**src/rtl/dmem_arbiter.sv**
```systemverilog
// dmem_arbiter: shares the data-memory SRAM port between the core and a debug/DMA master.
// Optional perf counters are compiled in when DMEM_ARB_PERF_EN is defined.
module dmem_arbiter #(
    parameter int ADDR_W   = 7,
    parameter int DATA_W   = 32,
    parameter int MAX_WAIT = 4
) (
    input  logic              clk,
    input  logic              rst_n,
    input  logic              cpu_re,
    input  logic              cpu_we,
    input  logic [ADDR_W-1:0] cpu_addr,
    input  logic [DATA_W-1:0] cpu_wdata,
    output logic [DATA_W-1:0] cpu_rdata,
    output logic              cpu_stall,
    input  logic              dbg_req,
    input  logic              dbg_we,
    input  logic [ADDR_W-1:0] dbg_addr,
    input  logic [DATA_W-1:0] dbg_wdata,
    output logic [DATA_W-1:0] dbg_rdata,
    output logic              dbg_ack,
    input  logic [DATA_W-1:0] ReadDataMem,
`ifdef DMEM_ARB_PERF_EN
    input  logic              perf_clr,
    output logic [15:0]       perf_stall_cnt,
    output logic [15:0]       perf_dbg_cnt,
`endif
    output logic              CEN,
    output logic              WEN,
    output logic              OEN,
    output logic [ADDR_W-1:0] A,
    output logic [DATA_W-1:0] Data2Mem
);

    // A zero-width counter is illegal, so strict priority keeps one bit.
    localparam int CW = (MAX_WAIT > 0) ? $clog2(MAX_WAIT + 1) : 1;
    localparam logic [CW-1:0] WAIT_MAX = CW'(MAX_WAIT);

    typedef enum logic [1:0] {
        IDLE,
        WAIT,
        ACK
    } state_e;

    state_e            state_q, state_d;
    logic [CW-1:0]     starve_q, starve_d;
    logic [DATA_W-1:0] dbg_rdata_q, dbg_rdata_d;
    logic              cpu_req;
    logic              gnt_dbg;
    logic              gnt_cpu;

    assign cpu_req = cpu_re | cpu_we;
    assign gnt_dbg = rst_n & dbg_req & (state_q != ACK)
                   & (~cpu_req | (starve_q >= WAIT_MAX));
    assign gnt_cpu = rst_n & cpu_req & ~gnt_dbg;

    assign cpu_rdata = ReadDataMem;
    assign cpu_stall = cpu_req & gnt_dbg;
    assign dbg_rdata = dbg_rdata_q;
    assign dbg_ack   = (state_q == ACK);

    always_comb begin
        state_d     = state_q;
        starve_d    = starve_q;
        dbg_rdata_d = dbg_rdata_q;
        unique case (state_q)
            IDLE: begin
                if (gnt_dbg)      state_d = ACK;
                else if (dbg_req) state_d = WAIT;
            end
            WAIT: begin
                if (gnt_dbg)       state_d = ACK;
                else if (!dbg_req) state_d = IDLE;
            end
            ACK:     state_d = IDLE;
            default: state_d = IDLE;
        endcase
        if (gnt_dbg || !dbg_req) begin
            starve_d = '0;
        end else if (state_q != ACK && starve_q < WAIT_MAX) begin
            starve_d = starve_q + 1'b1;
        end
        if (gnt_dbg && !dbg_we) begin
            dbg_rdata_d = ReadDataMem;
        end
    end

    // A store wins when the core raises both strobes.
    always_comb begin
        CEN      = 1'b1;
        WEN      = 1'b1;
        OEN      = 1'b1;
        A        = '0;
        Data2Mem = '0;
        unique case (1'b1)
            gnt_dbg: begin
                CEN      = 1'b0;
                WEN      = ~dbg_we;
                OEN      = dbg_we;
                A        = dbg_addr;
                Data2Mem = dbg_wdata;
            end
            gnt_cpu: begin
                CEN      = 1'b0;
                WEN      = ~cpu_we;
                OEN      = cpu_we;
                A        = cpu_addr;
                Data2Mem = cpu_wdata;
            end
            default: ;
        endcase
    end

    always_ff @(posedge clk) begin
        if (!rst_n) begin
            state_q     <= IDLE;
            starve_q    <= '0;
            dbg_rdata_q <= '0;
        end else begin
            state_q     <= state_d;
            starve_q    <= starve_d;
            dbg_rdata_q <= dbg_rdata_d;
        end
    end

`ifdef DMEM_ARB_PERF_EN
    logic [15:0] pstall_q, pstall_d;
    logic [15:0] pdbg_q, pdbg_d;

    always_comb begin
        pstall_d = pstall_q;
        pdbg_d   = pdbg_q;
        if (cpu_stall && pstall_q != 16'hFFFF) pstall_d = pstall_q + 16'd1;
        if (gnt_dbg && pdbg_q != 16'hFFFF)     pdbg_d   = pdbg_q + 16'd1;
    end

    always_ff @(posedge clk) begin
        if (!rst_n || perf_clr) begin
            pstall_q <= '0;
            pdbg_q   <= '0;
        end else begin
            pstall_q <= pstall_d;
            pdbg_q   <= pdbg_d;
        end
    end

    assign perf_stall_cnt = pstall_q;
    assign perf_dbg_cnt   = pdbg_q;
`endif

endmodule
```
**config.mk**
```make
export PLATFORM = asap7
export DESIGN_NAME = dmem_arbiter
export DESIGN_NICKNAME = d
export VERILOG_FILES = /design/src/rtl/dmem_arbiter.sv
export SDC_FILE = /design/constraint.sdc
export NUM_CORES = 1
export LEC_CHECK = 0
export BUFFER_PORTS_ARGS = -buffer_cell BUFx3_ASAP7_75t_R
export CAP_MARGIN = 20
export CORE_ASPECT_RATIO = 0.7
export CORE_UTILIZATION = 37
export CORNER = TC
export CTS_CLUSTER_SIZE = 40
export DETAILED_ROUTE_END_ITERATION = 16
export HOLD_SLACK_MARGIN = 12.0
export MAX_ROUTING_LAYER = M5
export PLACE_DENSITY_LB_ADDON = 0.2
export SLEW_MARGIN = 20
export SYNTH_ARGS = -nofsm -noshare
export SYNTH_HDL_FRONTEND = slang
export SYNTH_SLANG_ARGS = --single-unit
```
**constraint.sdc**
```tcl
# times in ps, capacitances in fF
create_clock -name clk -period 612 [get_ports clk]
set_input_delay 122.4 -clock clk [delete_from_list [all_inputs] [get_ports clk]]
set_output_delay 122.4 -clock clk [all_outputs]
set_load 3 [all_outputs]
```
==> results of run 1 <==
through the flow:
stage               power, mW  instance area, um^2
floorplan               0.112                 33.5
global placement        0.143                 50.4
detailed placement      0.143                 50.4
CTS                     0.194                 51.4
global route            0.199                 51.4
finish                  0.193                 51.4
synth_stat cells:
library cell,number,area (um^2)
OA21x2,4,0.408
AND3x1,43,3.76
INVx2,1,0.0583
AND2x2,5,0.437
NOR2x1,1,0.0875
AO32x1,1,0.117
AO221x1,1,0.146
AOI211x1,1,0.175
OR3x1,1,0.0875
BUFx2,52,3.79
AND4x1,1,0.102
AOI21x1,1,0.117
BUFx6f,6,0.875
OR2x2,2,0.175
NAND2x2,2,0.292
OA211x2,34,3.97
DFFHQNx1,37,10.8
NAND2x1,1,0.0875
AO21x1,72,6.30
INVx1,39,1.71
worst paths after layout:
check,startpoint,end,cells after the start
worst max-delay path,rst_n,OEN,6
worst min-delay path,state_q[1],state_q[0],1
worst max register to register,state_q[1],dbg_rdata[21],4
worst min register to register,state_q[1],state_q[0],1
registers in the layout (all words and copies together), names as in the netlist:
register and cells:
state_q 2, starve_q 3, dbg_rdata 32
logic make-up (layout without fill, tap and decap cells):
| group | Yosys count | in the layout | synth area share |
|---|---|---|---|
| flops | 37 | 37 | 0.322 |
| compound gates | 114 | 114 | 0.335 |
| simple gates | 56 | 56 | 0.150 |
| buf+inv | 98 | 276 | 0.192 |
power groups by stage:
stage / combinational [mW] / clock, mW / sequential, mW
after floorplan: 0.0351 / 0 / 0.0772
after global placement: 0.0655 / 0 / 0.0773
after detailed placement: 0.0658 / 0 / 0.0773
after CTS: 0.0659 / 0.0540 / 0.0743
after global routing: 0.0680 / 0.0564 / 0.0743
final: 0.0656 / 0.0534 / 0.0743
layer usage:
metal  track usage  part of all wire
M2           0.198              0.35
M3           0.160              0.39
M4          0.0373             0.096
M5          0.0807              0.16
M6               -                 0
M7               -                 0
final cells by class:
class,instances,share of cell area
Clock buffer,8,0.0193
Inverter,40,0.0343
Multi-Input combinational cell,170,0.316
Sequential cell,37,0.210
Tap cell,58,0.0329
Timing Repair Buffer,228,0.388
==> results.json, run 1 <==
{
  "drive_above_1_share": 0.588,
  "fp-row-count": 29,
  "slew_headroom": 0.565,
  "hold_class": "reg2reg",
  "ir_drop_uv": 1160,
  "cts_hold_buf": 0,
  "finalMaxSlewViolations": 0,
  "mostFrequentLayoutCell": "BUFx3",
  "post_cts.repair.setup_buffers": 0,
  "grt_max_degree": 43,
  "wirelength_um": 1080,
  "path_cells": "BUFx3 > NAND2x2 > AOI211x1 > NAND2x2 > AND2x2 > BUFx3",
  "fin_skew_ps": 2.78,
  "finalNonFillerCells": 541,
  "n_fill_cell": 543,
  "post-route-min-period_ps": 515,
  "path_buf_inv": 2,
  "yosysUniqueCellTypes": 20,
  "fin_tns_setup_ps": 0,
  "crit_family": "simple AND/OR/NAND/NOR gates",
  "drv_cap": 0,
  "wl_m3_um": 417,
  "hpwlAfterDp_um": 870,
  "dp_slack_ps": 103,
  "p_int_uw": 141,
  "syn_avg_cell_area_um2": 0.110,
  "cts_resized": 0,
  "syn_nets": 421,
  "setup_slack_ps": 96.7,
  "fmax_mhz": 1940,
  "layout_common_cells": "228 x BUFx3, 72 x AO21x1, 43 x AND3x1, 39 x INVx1, 37 x DFFHQNx1",
  "cp-start-kind": "input port",
  "holdWs_ps": 65.4,
  "period_share": 0.842,
  "first_iter_violations": 114,
  "fin_nets": 598,
  "finalSetupViolCount": 0,
  "ant_nets": 0,
  "num_antenna_cells": 0,
  "first_pass_iters": 4,
  "grt_pass1_wl_um": 1630,
  "reg2reg_slack_ps": 300,
  "synth-seq-cells": 37,
  "grt_pass1_vias": 3455,
  "track_usage": 0.124,
  "wl_per_cell_um": 2.00,
  "rsz0062_at_grt": "no",
  "wl_m2_um": 383,
  "clockRootBuffer": "BUFx4",
  "yosysSeqAreaShare": 0.322,
  "numPlacedInstances": 533,
  "sequential_cell_area_um2": 10.8,
  "die_h_um": 9.96,
  "path_class": "in2out",
  "die_w_um": 13.4,
  "htree_levels": 2,
  "path_clk_slew_ps": 21,
  "comb_power_share": 0.339,
  "synthCells": 305,
  "core-area_um2": 88.8,
  "syn_to_final_growth_pct": 53.7,
  "cellPowerDensity_nw_per_um2": 3760,
  "slowest_delay_ps": 65,
  "critPathArrivalTime_ps": 393,
  "clock_path_buffers": 2,
  "cpMaxStageDelayCell": "NAND2x2",
  "multi_input_area_um2": 16.3,
  "cts_sinks": 37,
  "seqPwrFrac": 0.384,
  "gp_congestion": 0.597,
  "die-area_um2": 133,
  "pwr-share-clk": 0.276,
  "vias": 3597,
  "yosysWarnings": 1,
  "hold_viol": 0,
  "portBuffers": 223,
  "crit_path_max_fanout": 36,
  "syn-cell-area_um2": 33.5,
  "overflow": 0,
  "viasPerCell": 6.65,
  "cp-end-kind": "output pin",
  "power.leakage_nw": 57.1,
  "clock_latency_ps": 55,
  "worst_pin_slew_ps": 139,
  "drcViolationCount": 0,
  "start_util": 0.377,
  "swShare": 0.271,
  "outcome": "finished, final reports clean",
  "ios": 224,
  "p_switching_uw": 52.4,
  "numCtsBuffers": 5,
  "postLayoutCoreUtil": 0.579,
  "cts_tree": "built",
  "required_ps": 490,
  "m4_length_um": 104
}
No activity file was read; power rests on OpenSTA's default activity.
==> inputs of run 2 (changes only) <==
--- a/config.mk
+++ b/config.mk
@@ -5,6 +5,7 @@
 export SDC_FILE = /design/constraint.sdc
 export NUM_CORES = 1
 export LEC_CHECK = 0
+export ABC_AREA = 1
 export BUFFER_PORTS_ARGS = -buffer_cell BUFx3_ASAP7_75t_R
 export CAP_MARGIN = 20
 export CORE_ASPECT_RATIO = 0.7
==> constraint.sdc (replaced) <==
# times in ps, capacitances in fF
create_clock -name clk -period 430 [get_ports clk]
set_input_delay 86 -clock clk [delete_from_list [all_inputs] [get_ports clk]]
set_output_delay 86 -clock clk [all_outputs]
set_load 3 [all_outputs]
==> run 2 against run 1 <==
Compared with the run above:
- first-iteration DRC count down 40%
- hold slack worse by 11 ps
- area after synthesis grew 24%
- combinational power increased by 52%
- final cell count increased by 14%
- sequential power rose by 40%
- total power is 37% higher
- sequential share of layout area decreased by 3.0 points
- worst setup slack worse by 96 ps
- critical path type is now reg2out
- critical endpoint is now Data2Mem[16]
==> results.json, run 2 <==
{
  "wirelength_um": 1130,
  "gp_congestion": 0.581,
  "wl_per_cell_um": 1.82,
  "die_h_um": 10.9,
  "critPathArrivalTime_ps": 343,
  "yosys.area.top_type_share": 0.259,
  "cp-end-kind": "output pin",
  "post_cts.repair.setup_buffers": 0,
  "fin_tns_setup_ps": 0,
  "numPlacedInstances": 611,
  "track_usage": 0.112,
  "path_cells": "INVx1 > NAND2x2 > NAND3x2 > BUFx10 > OAI22x1 > BUFx3",
  "fin_nets": 670,
  "drcViolationCount": 0,
  "yosysSeqAreaShare": 0.259,
  "fin_area_um2": 60.0,
  "clock_path_buffers": 2,
  "power.leakage_nw": 58.0,
  "post-route-min-period_ps": 429,
  "num_antenna_cells": 0,
  "vias": 3722,
  "finalSetupViolCount": 0,
  "cellPowerDensity_nw_per_um2": 4410,
  "synth_area_leaders": "DFFHQNx1 26%, OAI22x1 14%, INVx1 13%, NAND3x1 12%, OAI21x1 9.8%",
  "htree_levels": 2,
  "syn_avg_cell_area_um2": 0.111,
  "crit_path_max_fanout": 72,
  "fmax_mhz": 2330,
  "ios": 224,
  "placed_area_um2": 59.3,
  "drv_cap": 0,
  "numCtsBuffers": 5,
  "yosysWarnings": 1,
  "fin_skew_ps": 2.58,
  "required_ps": 344,
  "cts_tree": "built",
  "async_flop_share": 0,
  "ant_nets": 0,
  "m4_length_um": 103,
  "synth_common_cells": "119 x INVx1, 45 x BUFx2, 39 x OAI22x1, 37 x DFFHQNx1, 35 x OAI21x1",
  "syn_to_final_growth_pct": 44.2,
  "cpMaxStageDelayCell": "DFFHQNx1",
  "portBuffers": 223,
  "die_w_um": 14.7,
  "grt_pass1_vias": 3740,
  "path_clk_slew_ps": 23,
  "finalMaxSlewViolations": 0,
  "path_class": "reg2out",
  "rsz0062_at_grt": "no",
  "cts_resized": 0,
  "cp-start-kind": "flip-flop",
  "path_buf_inv": 3,
  "overflow": 0,
  "syn-cell-area_um2": 41.6,
  "cts_sinks": 37,
  "wl_m3_um": 490,
  "slowest_delay_ps": 59,
  "ir_drop_uv": 2070,
  "die-area_um2": 160,
  "fp-row-count": 32,
  "yosysUniqueCellTypes": 21,
  "first_pass_iters": 3,
  "syn_nets": 490,
  "clockRootBuffer": "BUFx4",
  "core-area_um2": 109,
  "viasPerCell": 6.02,
  "cts_hold_buf": 0,
  "layout_common_cells": "227 x BUFx3, 117 x INVx1, 39 x OAI22x1, 37 x DFFHQNx1, 35 x OAI21x1",
  "hold_class": "in2reg",
  "holdWs_ps": 54.3,
  "grt_max_degree": 73,
  "ys.flop_type": "DFFHQNx1",
  "synthCells": 374,
  "synth_top_area_cell": "DFFHQNx1",
  "slew_headroom": 0.364,
  "largest_reg_flops": 32,
  "grt_pass1_wl_um": 1780,
  "drive_above_1_share": 0.444,
  "finalNonFillerCells": 618,
  "clock_latency_ps": 54,
  "period_share": 0.998,
  "worst_pin_slew_ps": 204,
  "highest_layer": "M5",
  "first_iter_violations": 68,
  "wl_m2_um": 357,
  "synth.most_common_cell": "INVx1",
  "outcome": "finished, final reports clean",
  "n_fill_cell": 606,
  "hold_viol": 0,
  "start_util": 0.381,
  "synth-seq-cells": 37,
  "hpwlAfterDp_um": 932,
  "mostFrequentLayoutCell": "BUFx3",
  "crit_family": "buffers and inverters"
}
## run 2: cell count changes after synthesis, sizes merged, moves of 2 or more
| cell | before | now |
|---|---|---|
| AND3 | 43 | 3 |
| OA211 | 34 | 0 |
| INV | 40 | 119 |
| AND2 | 5 | 1 |
| OAI22 | 0 | 39 |
| AO21 | 72 | 1 |
| NOR2 | 1 | 4 |
| AOI21 | 1 | 34 |
| OA21 | 4 | 2 |
| BUF | 58 | 56 |
| OAI21 | 0 | 35 |
| NAND3 | 0 | 33 |
| NAND2 | 3 | 7 |
## run 2: path summary, 6_finish.rpt
| kind | start | end | slack [ps] | cells past startpoint |
|---|---|---|---|---|
| max | state_q[1] | Data2Mem[16] | 0.7 | 6 |
| min | ReadDataMem[18] | dbg_rdata[18] | 54 | 3 |
| max reg2reg | starve_q[2] | dbg_rdata[29] | 141 | 5 |
| min reg2reg | state_q[1] | state_q[0] | 60 | 1 |
## run 2: area by class of cell
cell class | instances | area [um^2] | share of cell area
repair buffers | 229 | 20.2 | 0.337
clock buffers | 7 | 0.700 | 0.0117
inverters | 119 | 5.23 | 0.0872
well taps | 64 | 1.87 | 0.0311
flip-flops and latches | 37 | 10.8 | 0.180
multi-input cells | 162 | 21.2 | 0.353
## run 2: report_power, final
part	total, mW	internal, mW	switching [mW]
clock	0.0601	0.0276	0.0324
sequential	0.104	0.104	0.000846
combinational	0.100	0.0471	0.0531
## run 2: tightest hold or removal path: cells and delay by family
family	cells	cell delay [ps]
buf+inv	1	15
simple gates	1	14
compound gates	1	10
## run 2: cell families after synthesis
group,share of synthesized area
buf+inv,0.231
compound gates,0.337
simple gates,0.169
flops,0.259
xor+xnor,0.00385
## run 2: metrics by stage
step                      power (mW)   util  setup slack [ps]
after floorplan                0.164      -               111
after global placement         0.209  0.543              68.0
after detailed placement       0.210  0.543              66.1
after CTS                      0.267  0.550              36.3
after global routing           0.274  0.550              12.0
final                          0.265  0.550             0.696
## run 2: routing by layer
metal / track usage / vias up
M7: - / -
M6: - / 0
M5: 0.0758 / 0
M4: 0.0356 / 176
M3: 0.155 / 284
M2: 0.162 / 1771
M1: - / 1491
==> inputs of run 3 (changes only) <==
==> constraint.sdc (replaced) <==
# times in ps, capacitances in fF
create_clock -name clk -period 500 [get_ports clk]
set_input_delay 100 -clock clk [delete_from_list [all_inputs] [get_ports clk]]
set_output_delay 100 -clock clk [all_outputs]
set_load 3 [all_outputs]
==> run 3 against run 2 <==
Compared with the run above:
- non-clock buffer count grew 1
- sequential share of layout area shrank 0.057 points
- total power shrank 11%
- first-iteration DRC count shrank 24%
- wire length grew 2.6%
- final cell count grew 0.32%
- via count is the same
- sequential power shrank 14%
- global-route usage grew 0.25 points
- critical path depth shrank 1
- critical endpoint unchanged
==> results.json, run 3 (synthesis gave the netlist of run 2 again) <==
{
  "drv_cap": 0,
  "fin_skew_ps": 2.21,
  "cpMaxStageDelayCell": "DFFHQNx1",
  "slew_headroom": 0.369,
  "cts_tree": "built",
  "power.total_uw": 235,
  "wl_m2_um": 370,
  "num_antenna_cells": 0,
  "fin_nets": 671,
  "critPathArrivalTime_ps": 345,
  "portBuffers": 223,
  "track_usage": 0.115,
  "multi_input_area_um2": 21.2,
  "power.leakage_nw": 58.2,
  "numCtsBuffers": 5,
  "seqPwrFrac": 0.382,
  "layout_common_cells": "228 x BUFx3, 117 x INVx1, 39 x OAI22x1, 37 x DFFHQNx1, 35 x OAI21x1",
  "path_cells": "OAI21x1 > NAND3x2 > BUFx6f > OAI22x1 > BUFx3",
  "finalSetupViolCount": 0,
  "overflow": 0,
  "viasPerCell": 6.00,
  "sequential_cell_area_um2": 10.8,
  "clock_path_buffers": 2,
  "start_util": 0.381,
  "first_pass_iters": 3,
  "p_int_uw": 158,
  "path_clk_slew_ps": 22,
  "vias": 3722,
  "finalMaxSlewViolations": 0,
  "period_share": 0.890,
  "required_ps": 400,
  "m4_length_um": 105,
  "gp_congestion": 0.591,
  "die_w_um": 14.7,
  "ant_nets": 0,
  "wirelength_um": 1160,
  "clockRootBuffer": "BUFx4",
  "fin_tns_setup_ps": 0,
  "core-area_um2": 109,
  "drive_above_1_share": 0.446,
  "syn_to_final_growth_pct": 44.6,
  "mostFrequentLayoutCell": "BUFx3",
  "numPlacedInstances": 612,
  "cts_sinks": 37,
  "ios": 224,
  "grt_pass1_vias": 3837,
  "pwr-share-clk": 0.250,
  "slowest_delay_ps": 75,
  "wl_m3_um": 509,
  "comb_power_share": 0.368,
  "swShare": 0.329,
  "ir_drop_uv": 1400,
  "clock_latency_ps": 55,
  "fmax_mhz": 2250,
  "finalNonFillerCells": 620,
  "wl_per_cell_um": 1.86,
  "largest_reg_flops": 32,
  "hold_class": "reg2reg",
  "htree_levels": 2,
  "crit_path_max_fanout": 72,
  "worst_pin_slew_ps": 202,
  "post_cts.repair.setup_buffers": 0,
  "die-area_um2": 160,
  "cts_hold_buf": 0,
  "cp-end-kind": "output pin",
  "n_fill_cell": 616,
  "placed_area_um2": 59.3,
  "outcome": "finished, final reports clean",
  "first_iter_violations": 52,
  "hpwlAfterDp_um": 955,
  "grt_pass1_wl_um": 1820,
  "cts_resized": 0,
  "drcViolationCount": 0,
  "fin_area_um2": 60.2,
  "rsz0062_at_grt": "no",
  "path_class": "reg2out",
  "post-route-min-period_ps": 445,
  "hold_viol": 0,
  "p_switching_uw": 77.5,
  "fp-row-count": 32,
  "die_h_um": 10.9,
  "cellPowerDensity_nw_per_um2": 3910,
  "grt_max_degree": 73,
  "cp-start-kind": "flip-flop"
}
run 3: critical path: cells and delay by family, from the launching register on:
family / cells / cell delay [ps]
DFF: 1 / 75
buffers and inverters: 2 / 95
and+or+nand+nor: 1 / 23
AOI/OAI and AO/OA: 2 / 63
run 3: final cells by class:
| class | count | share of cell area |
|---|---|---|
| timing repair buffer | 230 | 0.336 |
| sequential | 37 | 0.179 |
| inverter | 119 | 0.0869 |
| clock inverter | 2 | 0.00242 |
| tap | 64 | 0.0310 |
| multi-input combinational | 162 | 0.352 |
| clock buffer | 6 | 0.0119 |
run 3: final timing paths:
kind | from | slack, ps | endpoint | depth (start not counted)
max reg2reg | starve_q[2] | 216 | dbg_rdata[11] | 5
min | state_q[1] | 61 | state_q[1] | 1
max | starve_q[2] | 55 | Data2Mem[16] | 5
min reg2reg | state_q[1] | 61 | state_q[1] | 1
run 3: per-stage QoR:
stage                     setup slack, ps  utilization  hold WS (ps)
final                                55.2        0.551          61.0
after global routing                 42.2        0.551          62.9
after CTS                            58.5        0.551          61.4
after detailed placement             71.9        0.544          61.3
after global placement               75.8        0.544          61.8
after floorplan                       153            -          58.2
run 3: routing by layer:
layer	up-vias	part of all wire	global-route usage
M7	-	0	-
M6	0	0	-
M5	0	0.15	0.0750
M4	184	0.091	0.0351
M3	271	0.44	0.164
M2	1773	0.32	0.162
M1	1494	-	-
run 3: power by group through the flow:
| stage | registers (mW) | clock network (mW) | logic, mW |
|---|---|---|---|
| after detailed placement | 0.0935 | 0 | 0.0872 |
| after global routing | 0.0898 | 0.0627 | 0.0904 |
| after floorplan | 0.0935 | 0 | 0.0480 |
| after global placement | 0.0935 | 0 | 0.0867 |
| after CTS | 0.0898 | 0.0600 | 0.0874 |
| final | 0.0898 | 0.0588 | 0.0865 |
